--- config.mk ---
export PLATFORM = ihp-sg13g2
export DESIGN_NAME = onchip_mem_arbiter
export DESIGN_NICKNAME = d
export VERILOG_FILES = /design/src/rtl/onchip_mem_arbiter.sv
export SDC_FILE = /design/constraint.sdc
export NUM_CORES = 1
export LEC_CHECK = 0
export ABC_AREA = 1
export ABC_CLOCK_PERIOD_IN_PS = 1150
export BUFFER_PORTS_ARGS = -buffer_cell sg13g2_buf_2
export CORE_MARGIN = 22
export CORE_UTILIZATION = 40
export CTS_CLUSTER_DIAMETER = 50
export DETAILED_ROUTE_END_ITERATION = 10
export PLACE_DENSITY = 0.86
export SYNTH_ARGS = -nofsm -noshare
export SYNTH_HDL_FRONTEND = slang
export SYNTH_SLANG_ARGS = --single-unit
--- constraint.sdc ---
create_clock -name clk -period 1.15 [get_ports clk]
set_clock_uncertainty 0.05 [all_clocks]
set_input_delay 0.115 -clock clk [delete_from_list [all_inputs] [get_ports clk]]
set_output_delay 0.115 -clock clk [all_outputs]
set_load 0.02 [all_outputs]
--- src/rtl/onchip_mem_arbiter.sv ---
// Two-port Avalon-MM arbiter in front of a single-port on-chip memory (one-cycle read latency).
// Define ONCHIP_ARB_HOLD_EN for MAX_HOLD-bounded ownership; otherwise contention strictly alternates.
module onchip_mem_arbiter #(
  parameter int AW       = 14,
  parameter int DW       = 32,
  parameter int MAX_HOLD = 4
) (
  input  logic            clk,
  input  logic            reset_n,

  input  logic [AW-1:0]   m0_address,
  input  logic [DW/8-1:0] m0_byteenable,
  input  logic            m0_read,
  input  logic            m0_write,
  input  logic [DW-1:0]   m0_writedata,
  output logic            m0_waitrequest,
  output logic [DW-1:0]   m0_readdata,
  output logic            m0_readdatavalid,

  input  logic [AW-1:0]   m1_address,
  input  logic [DW/8-1:0] m1_byteenable,
  input  logic            m1_read,
  input  logic            m1_write,
  input  logic [DW-1:0]   m1_writedata,
  output logic            m1_waitrequest,
  output logic [DW-1:0]   m1_readdata,
  output logic            m1_readdatavalid,

  output logic [AW-1:0]   mem_address,
  output logic [DW/8-1:0] mem_byteenable,
  output logic            mem_chipselect,
  output logic            mem_write,
  output logic [DW-1:0]   mem_writedata,
  input  logic [DW-1:0]   mem_readdata
);

  localparam int BW = DW / 8;

  if (MAX_HOLD < 1 || MAX_HOLD > 15) begin : g_max_hold_range
    $error("onchip_mem_arbiter: MAX_HOLD must be in 1..15");
  end

  typedef enum logic [1:0] {
    IDLE = 2'd0,
    OWN0 = 2'd1,
    OWN1 = 2'd2
  } state_t;

  state_t state_q, state_d;
  logic   last_q, last_d;
  logic   req0, req1;
  logic   grant0, grant1, granted;
  logic   keep_owner;
  logic   new_owner;

  assign req0 = m0_read | m0_write;
  assign req1 = m1_read | m1_write;

`ifdef ONCHIP_ARB_HOLD_EN
  localparam logic [3:0] HOLD_LIMIT = 4'(MAX_HOLD);
  logic [3:0] hold_q, hold_d;

  assign keep_owner = (hold_q < HOLD_LIMIT);
`else
  assign keep_owner = 1'b0;
`endif

  // Grants are forced off while reset is asserted so nothing reaches the memory.
  // NOTE: every signal written in an always_comb gets a default first, so no path can infer a latch.
  always_comb begin
    grant0 = 1'b0;
    grant1 = 1'b0;
    if (reset_n) begin
      case (state_q)
        OWN0: begin
          if (req0 && (!req1 || keep_owner)) grant0 = 1'b1;
          else if (req1)                     grant1 = 1'b1;
        end
        OWN1: begin
          if (req1 && (!req0 || keep_owner)) grant1 = 1'b1;
          else if (req0)                     grant0 = 1'b1;
        end
        default: begin
          // From IDLE the port that did not win last time takes a contended slot.
          if (req0 && (!req1 || last_q)) grant0 = 1'b1;
          else if (req1)                 grant1 = 1'b1;
        end
      endcase
    end
  end

  assign granted   = grant0 | grant1;
  assign new_owner = granted & ((state_q == IDLE) | (grant1 != last_q));

  always_comb begin
    state_d = IDLE;
    last_d  = last_q;
    if (grant0) begin
      state_d = OWN0;
      last_d  = 1'b0;
    end else if (grant1) begin
      state_d = OWN1;
      last_d  = 1'b1;
    end
  end

`ifdef ONCHIP_ARB_HOLD_EN
  always_comb begin
    hold_d = hold_q;
    if (new_owner)            hold_d = 4'd1;
    else if (granted && hold_q != 4'd15) hold_d = hold_q + 4'd1;
  end

  always_ff @(posedge clk or negedge reset_n) begin
    if (!reset_n) hold_q <= 4'd0;
    else          hold_q <= hold_d;
  end
`endif

  // NOTE: sequential state uses non-blocking assignments so every register samples pre-edge values.
  always_ff @(posedge clk or negedge reset_n) begin
    if (!reset_n) begin
      state_q <= IDLE;
      last_q  <= 1'b1;
    end else begin
      state_q <= state_d;
      last_q  <= last_d;
    end
  end

  assign m0_waitrequest = req0 & ~grant0;
  assign m1_waitrequest = req1 & ~grant1;

  logic [AW-1:0] sel_address;
  logic [BW-1:0] sel_byteenable;
  logic [DW-1:0] sel_writedata;
  logic          sel_write;
  logic [AW-1:0] address_q;
  logic [BW-1:0] byteenable_q;
  logic [DW-1:0] writedata_q;

  assign sel_address    = grant1 ? m1_address    : m0_address;
  assign sel_byteenable = grant1 ? m1_byteenable : m0_byteenable;
  assign sel_writedata  = grant1 ? m1_writedata  : m0_writedata;
  assign sel_write      = grant1 ? m1_write      : m0_write;

  // Address/data keep the last issued values between accesses to avoid needless toggling.
  always_ff @(posedge clk or negedge reset_n) begin
    if (!reset_n) begin
      address_q    <= '0;
      byteenable_q <= '0;
      writedata_q  <= '0;
    end else if (granted) begin
      address_q    <= sel_address;
      byteenable_q <= sel_byteenable;
      writedata_q  <= sel_writedata;
    end
  end

  assign mem_chipselect = granted;
  assign mem_write      = granted & sel_write;
  assign mem_address    = granted ? sel_address    : address_q;
  assign mem_byteenable = granted ? sel_byteenable : byteenable_q;
  assign mem_writedata  = granted ? sel_writedata  : writedata_q;

  // Read-return tag: a simultaneous read+write is issued as a write and returns nothing.
  logic rd_pend_q, rd_port_q;

  always_ff @(posedge clk or negedge reset_n) begin
    if (!reset_n) begin
      rd_pend_q <= 1'b0;
      rd_port_q <= 1'b0;
    end else begin
      rd_pend_q <= granted & ~sel_write;
      rd_port_q <= grant1;
    end
  end

  assign m0_readdatavalid = rd_pend_q & ~rd_port_q;
  assign m1_readdatavalid = rd_pend_q &  rd_port_q;
  assign m0_readdata      = mem_readdata;
  assign m1_readdata      = mem_readdata;

endmodule

==> out/metrics.yaml, run 1 <==
drc_errors: 0
crit_path_start_kind: "flip-flop"
ys_ff_latch: 54
cp-end-kind: "output pin"
root_buffer: "buf_4"
rsz0062_at_grt: "yes"
wl_per_cell_um: 25.89
period_share: 1.314
clk_pin_slew_ns: 0.05
vias: 3900
vias_per_cell: 5.485
grt-ovfl-total: 0
diodes: 0
wl_um: 18410
grt_first_pass_wirelength_um: 27150
critical_path_arrival_ns: 1.35
boundaryPins: 258
cellPowerDensity_nw_per_um2: 1028
drv_fanout: 0
synth_nets: 636
synth_area_leaders: "dfrbpq_1 (41%), nand2_1 (24%), buf_1 (9.7%)"
yosys-top-cells-count: "nand2_1 (209), buf_1 (85), dfrbpq_1 (54), nand3_1 (52), nand4_1 (50)"
synth_flop_cell: "dfrbpq_1"
fin_ws_ns: -0.3614
cp_top_family: "buffers and inverters"
drive_gt1_frac: 0.4318
nets: 844
critPathBufInv: 5
area_delta_synth_final_pct: 42.98
crit_chain: "inv_2 -> nand2_2 -> nor2_2 -> nor2b_2 -> nand3_1 -> buf_4 -> nand2_2 -> buf_8 -> buf_1 -> nand2_1 -> nand2_2 -> buf_2"
die_h_um: 170.3
num_rows: 33
insertion_delay_ns: 0.23
cp.required_ns: 0.99
antenna_found_initial: 0
grt_pass1_vias: 3935
yosysSeqAreaShare: 0.4144
dieArea_um2: 29010
violations: "negative setup slack"
synth.most_common_cell: "nand2_1"
place_hpwl_um: 15330
worstMarginPinSlew_ns: 0.2508
yosys.cell_types.count: 17
synthCells: 498
drv_cap: 0
hold_violations: 0
synth_top_area_cell: "dfrbpq_1"
cts_max_path_buffers: 2
drv_slew: 0
worst_path_max_delay_cell: "dfrbpq_1"
cts_tree: "built"
setup.worst_path.class: "flip-flop to output pin"
post-route-util: 0.5796
outcome: "complete, but fails checks"
avgSynthCellArea_um2: 12.82
netlist_area_um2: 6383
drtIter0Drc: 207
htreeDepth: 3
holdPathStages: 5
cp.depth: 12
leakage_nw: 477.4
reg2reg_depth: 13
ant_nets: 0
tapCellCount: 0
final-setup-viol-count: 89
crit_path_frequent_cell: "nand2_2"
fin_hold_ws_ns: 0.08986
slowest_delay_ns: 0.18
cts_sinks: 54
numCtsBuffers: 9
cp_max_fo: 8
first_pass_iters: 4
dieWidth_um: 170.3
gp_congestion: 0.5656
fmax_ghz: 0.6617
min_period_ns: 1.511
grtUsageTotal: 0.08281
core_um2: 15750
yosysTopAreaCellShare: 0.4144
start_util: 0.4053
grt_max_degree: 9
yosysWarnings: 1
io_buffers: 161
cts_hold_buf: 0
hold_path.class: "input port to flip-flop"
maxSlewHeadroom: 0.9000
ir_drop_mv: 19.69
[worst register-to-register path: cells and delay by family (launching register included)]
kind	cells	stage delay, ns
buffers and inverters	6	0.50
flip-flops	1	0.18
AND/OR/NAND/NOR	7	0.44
[power by group]
group          total [mW]  switching [mW]  internal, mW
Combinational        4.77            2.50          2.27
Clock               0.754           0.410         0.343
Sequential           3.86           0.154          3.71
Total                9.38            3.06          6.32
[registers in the layout, summed over array words and instances (netlist names)]
signal and cells:
address_q 14, byteenable_q 4, last_q 1, rd_pend_q 1, rd_port_q 1, state_q 1
writedata_q 32
[logic make-up (layout without fill, tap and decap cells)]
| kind of cell | after synthesis | after routing | share of synthesized area |
|---|---|---|---|
| and+or+nand+nor | 326 | 326 | 0.4176 |
| AOI/OAI and AO/OA | 3 | 3 | 0.004832 |
| buffers and inverters | 115 | 328 | 0.1632 |
| DFF | 54 | 54 | 0.4144 |
[cell usage in the layout, fill, tap and decap left out]
| cell type | n |
|---|---|
| a21o_1 | 1 |
| a21oi_1 | 1 |
| and2_1 | 1 |
| buf_1 | 89 |
| buf_16 | 4 |
| buf_2 | 172 |
| buf_4 | 18 |
| buf_8 | 34 |
| dfrbpq_1 | 53 |
| dfrbpq_2 | 1 |
| inv_1 | 9 |
| inv_2 | 1 |
| inv_8 | 1 |
| nand2_1 | 143 |
| nand2_2 | 70 |
| nand3_1 | 52 |
| nand4_1 | 50 |
| nor2_1 | 3 |
| nor2_2 | 5 |
| nor2b_1 | 1 |
| nor2b_2 | 1 |
| o21ai_1 | 1 |
[through the flow]
stage	setup TNS (ns)	instance area (µm²)	power [mW]	setup slack [ns]	std cells
floorplan	-0.1098	6575	6.310	-0.005960	498
global placement	-12.92	8424	8.038	-0.1776	683
detailed placement	-16.97	8424	8.183	-0.2344	683
CTS	-19.11	8901	9.216	-0.3669	706
global route	-29.02	9126	9.893	-0.4813	711
finish	-19.17	9126	9.385	-0.3614	711
[cell type report]
class / instances / area (µm²)
clock inverter: 2 / 10.89
multi-input combinational: 329 / 2954
timing repair buffer: 303 / 3284
fill: 918 / 6621
sequential: 54 / 2647
inverter: 9 / 63.50
clock buffer: 14 / 166.9
[per-layer routing]
layer	track usage	routed length, µm	share of wire
Metal2	0.2269	10650	0.58
Metal3	0.1165	7155	0.39
Metal4	0.001419	600	0.033
Metal5	0	0	0
[repair_timing]
item	CTS	global route
hold endpoints to repair	0	0
pin swaps	6	10
setup endpoints to repair	107	107
setup buffers	9	5
resized for setup	36	28
[path summary, 6_finish.rpt]
path                                     end  slack, ns             start
max                        mem_writedata[14]      -0.36        state_q[0]
min                          writedata_q[23]       0.09  m0_writedata[23]
max reg2reg                  writedata_q[10]      -0.15        state_q[0]
min reg2reg                  byteenable_q[1]       0.26   byteenable_q[1]
max in group asynchronous    writedata_q[23]       0.21           reset_n
min in group asynchronous             last_q       0.27           reset_n
(Power assumes the default switching activity.)
==> run 2, diff against run 1 <==
Settings changed: GPL_TIMING_DRIVEN set to 0.
==> out/metrics.yaml, run 2 (synthesis results as in run 1) <==
outcome: "complete, but fails checks"
violations: "negative setup slack"
rsz0062_at_grt: "yes"
finalNonFillerCells: 860
cellPowerDensity_nw_per_um2: 1009
wl_um: 23810
fillers: 741
finalSetupTns_ns: -32.94
setup.worst_path.class: "flip-flop to output pin"
leakage_nw: 389.0
total_power_mw: 11.59
wl_per_cell_um: 27.68
cts_max_path_buffers: 2
htreeDepth: 3
nets: 993
grt_max_degree: 9
drc_errors: 0
reg2reg_from: "state_q[0]"
area_delta_synth_final_pct: 79.90
dieArea_um2: 29010
hold_violations: 0
top_regs: "writedata_q: 32 flops, address_q: 14 flops, byteenable_q: 4 flops"
period_share: 1.425
dp_cells: 768
cts_sinks: 54
root_buffer: "buf_4"
critical_path_arrival_ns: 1.47
grt_pass1_vias: 4371
cts_hold_buf: 0
ant_nets: 0
drtIter0Drc: 218
core_um2: 15750
worstHoldStart: "m0_writedata[2]"
die_h_um: 170.3
antenna_found_initial: 0
drive_gt1_frac: 0.5151
r2r_slack_ns: -0.46
maxSlewHeadroom: 0.9065
boundaryPins: 258
cts_tree: "built"
clk_pin_slew_ns: 0.06
gp_congestion: 0.6047
tapCellCount: 0
grtUsageTotal: 0.1023
dieWidth_um: 170.3
fin_ws_ns: -0.4884
cp-end-kind: "output pin"
io_buffers: 225
numCtsBuffers: 9
largest-register: "writedata_q"
largest_reg_flops: 32
drv_slew: 0
pre_cts_slack_ns: -0.9821
grt-ovfl-total: 0
drv_cap: 0
fmax_ghz: 0.6104
drv_fanout: 0
vias: 4481
crit_start: "state_q[0]"
first_pass_iters: 4
crit_path_start_kind: "flip-flop"
num_rows: 33
hold_path.class: "input port to flip-flop"
grt_first_pass_wirelength_um: 32750
min_period_ns: 1.638
diodes: 0
worstMarginPinSlew_ns: 0.2344
layout_commonest_cell: "buf_2"
cp_max_fo: 6
vias_per_cell: 5.210
ir_drop_mv: 21.55
start_util: 0.4053
mostFrequentLayoutCells: "buf_2 (197), buf_1 (161), nand2_2 (127), nand2_1 (86), buf_8 (75)"
final-setup-viol-count: 106
post-route-util: 0.7292
place_hpwl_um: 17730
cp.required_ns: 0.99
insertion_delay_ns: 0.23
-- run 2: cell count changes in the layout (fill, tap and decap cells not counted), sizes merged --
cell / previous run / this run
buf: 317 / 466
-- run 2: per-stage QoR --
step | area [µm²] | hold WS (ns)
after floorplan | 6575 | 0.1620
after global placement | 8617 | 0.2401
after detailed placement | 8943 | 0.2442
after CTS | 10610 | 0.07704
after global routing | 11480 | 0.08360
final | 11480 | 0.09581
-- run 2: timing repair --
action | in CTS | in global routing
gates resized for setup | 131 | 114
endpoints found under the setup margin | 107 | 107
cloned | 0 | 0
setup buffers | 67 | 37
hold endpoints to repair | 0 | 0
pin swaps | 19 | 25
-- run 2: where the power goes --
group / total (mW) / internal (mW) / switching (mW)
clock: 0.756 / 0.343 / 0.413
combinational: 6.96 / 3.85 / 3.12
sequential: 3.87 / 3.71 / 0.156
-- run 2: worst paths after layout --
path	depth (start not counted)	to
setup / recovery	15	mem_writedata[15]
hold / removal	5	writedata_q[2]
setup reg to reg	18	address_q[1]
hold reg to reg	2	address_q[3]
max in group asynchronous	3	writedata_q[1]
min in group asynchronous	2	address_q[8]
-- run 2: cell type report --
cell class / count / area [µm²] / area share
Buffer: 104 / 1156 / 0.1006
Multi-Input combinational cell: 329 / 3166 / 0.2757
Clock buffer: 14 / 166.9 / 0.01454
Sequential cell: 54 / 2647 / 0.2305
Clock inverter: 2 / 10.89 / 0.0009480
Inverter: 9 / 54.43 / 0.004740
Timing Repair Buffer: 348 / 4282 / 0.3729
-- run 2: critical path: stages, from the launching register on --
cell	delay, ns
dfrbpq_1	0.19
inv_2	0.04
nor2_2	0.07
nor2_2	0.05
nand2_2	0.06
nand3_1	0.12
buf_8	0.11
buf_16	0.08
buf_16	0.08
buf_16	0.07
buf_8	0.07
nand2_2	0.03
nand2_2	0.06
nand2_2	0.05
nand2_2	0.07
buf_8	0.09
-- run 2: metal layers --
metal	wire, µm	track usage
Metal2	13890	0.2833
Metal3	8987	0.1411
Metal4	922	0.002681
Metal5	7	0
==> run 3, diff against run 2 <==
--- a/config.mk
+++ b/config.mk
@@ -9,5 +9,5 @@
 export ABC_CLOCK_PERIOD_IN_PS = 1150
 export BUFFER_PORTS_ARGS = -buffer_cell sg13g2_buf_2
-export CORE_MARGIN = 22
+export CORE_MARGIN = 35
 export CORE_UTILIZATION = 40
 export CTS_CLUSTER_DIAMETER = 50
==> constraint.sdc (replaced) <==
create_clock -name clk -period 1.15 [get_ports clk]
set_clock_uncertainty 0.05 [all_clocks]
set_input_delay 0 -clock clk [delete_from_list [all_inputs] [get_ports clk]]
set_output_delay 0 -clock clk [all_outputs]
set_load 0.02 [all_outputs]
==> out/metrics.yaml, run 3 (synthesis results as in run 1) <==
crit_path_start_kind: "flip-flop"
grtUsageTotal: 0.09793
holdPathStages: 5
grt_pass1_vias: 4754
vias_per_cell: 5.597
drv_cap: 0
multi_input_area_um2: 3166
dieWidth_um: 196.3
ir_drop_mv: 25.20
rr_endpoint: "byteenable_q[0]"
nets: 1008
numCtsBuffers: 9
drc_errors: 0
fillers: 580
cp-end-kind: "output pin"
drive_gt1_frac: 0.5131
mostFrequentLayoutCells: "buf_2 (201), buf_1 (144), nand2_2 (128), nand2_1 (85), buf_8 (70)"
design_area_um2: 12090
dieArea_um2: 38540
diodes: 0
critical_path_arrival_ns: 1.53
fmax_ghz: 0.6342
num_rows: 32
regArea_um2: 2647
grt_first_pass_wirelength_um: 41240
root_buffer: "buf_4"
ant_nets: 0
wl_per_cell_um: 34.63
worstMarginPinSlew_ns: 0.2454
fin_ws_ns: -0.4269
core_um2: 15270
cp_max_fo: 8
final-setup-viol-count: 105
gp_congestion: 0.6219
reg2reg_from: "state_q[0]"
hold_violations: 0
largest-register: "writedata_q"
r2r_slack_ns: -0.41
postPlaceCellArea_um2: 8947
min_period_ns: 1.577
cts_sinks: 54
insertion_delay_ns: 0.22
wl_um: 30300
top_regs: "writedata_q: 32 flops, address_q: 14 flops, byteenable_q: 4 flops"
start_util: 0.4180
vias: 4897
cts_max_path_buffers: 2
io_buffers: 225
drv_fanout: 0
place_hpwl_um: 23000
drtIter0Drc: 416
cts_tree: "built"
largest_reg_flops: 32
violations: "negative setup slack"
cp.required_ns: 1.10
die_h_um: 196.3
htreeDepth: 3
reg2reg_depth: 15
clk_pin_slew_ns: 0.05
hold_path.class: "input port to flip-flop"
period_share: 1.371
tapCellCount: 0
first_pass_iters: 4
worstHoldStart: "m0_address[13]"
area_delta_synth_final_pct: 89.34
boundaryPins: 258
rsz0062_at_grt: "yes"
cellPowerDensity_nw_per_um2: 997.4
holdPathEnd: "address_q[13]"
layout_commonest_cell: "buf_2"
grt_max_degree: 9
antenna_found_initial: 0
setup.worst_path.class: "flip-flop to output pin"
maxSlewHeadroom: 0.9021
outcome: "complete, but fails checks"
grt-ovfl-total: 0
drv_slew: 0
leakage_nw: 355.2
pre_cts_slack_ns: -0.9821
[run 3: changes by cell type in the layout (fill, tap and decap cells not counted), moves of 2 or more]
cell           delta
buf_1            -17
buf_16            +9
buf_2             +4
buf_4             -2
buf_8             -5
dlygate4sd3_1    +26
[run 3: per-layer routing]
| layer | wire length (µm) | global-route usage | vias to the layer above |
|---|---|---|---|
| Metal5 | 0 | 0 | - |
| Metal3 | 12050 | 0.1414 | 255 |
| Metal4 | 1859 | 0.005104 | 0 |
| Metal1 | - | - | 2347 |
| Metal2 | 16390 | 0.2577 | 2295 |
[run 3: worst max path at each step]
stage                     from           endpoint  slack, ns  depth (start not counted)
detailed placement     reset_n    writedata_q[18]      -0.98                         16
global placement       reset_n    writedata_q[11]      -0.59                         11
finish              state_q[0]  mem_writedata[23]      -0.43                         16
floorplan           state_q[0]    writedata_q[22]     -0.005                         13
CTS                 state_q[0]  mem_writedata[18]      -0.42                         16
global route        state_q[0]  mem_writedata[20]      -0.56                         16
[run 3: layout make-up]
| type | instances | share of cell area |
|---|---|---|
| inverters | 9 | 0.004804 |
| clock inverters | 2 | 0.0009008 |
| repair buffers | 362 | 0.3971 |
| plain buffers | 105 | 0.1024 |
| multi-input cells | 329 | 0.2620 |
| flip-flops and latches | 54 | 0.2190 |
| clock buffers | 14 | 0.01381 |
[run 3: through the flow]
stage	total power, mW	hold slack [ns]	setup TNS [ns]	instances	utilization
floorplan	6.305	0.04140	-0.08818	498	-
global placement	7.787	0.09521	-58.51	723	0.5640
detailed placement	8.048	0.09475	-88.46	769	0.5859
CTS	11.06	0.0007995	-30.21	864	0.7361
global route	12.62	0.01685	-44.84	875	0.7915
finish	12.05	0.01300	-33.05	875	0.7915
[run 3: worst max-delay path, stage by stage (launching register included)]
cell and delay (ns):
dfrbpq_1 0.19, inv_2 0.04, nand2_2 0.04, nor2_2 0.03
nor2b_1 0.08, buf_4 0.12, nand3_1 0.10, buf_8 0.11
buf_16 0.08, buf_16 0.08, buf_16 0.07, buf_16 0.08
nand2_1 0.04, nand2_1 0.07, nand2_2 0.04, nand2_2 0.06
buf_8 0.09
[run 3: power breakdown]
part	switching (mW)	total (mW)	internal, mW
combinational	3.26	7.40	4.14
clock	0.438	0.782	0.344
sequential	0.160	3.87	3.71
[run 3: what timing repair did]
item | 4_1_cts | 5_1_grt
setup endpoints to repair | 107 | 107
resized for setup | 163 | 112
setup buffers | 59 | 23
hold endpoints to repair | 15 | 0
pin swaps | 28 | 31
hold buffers | 26 | 0
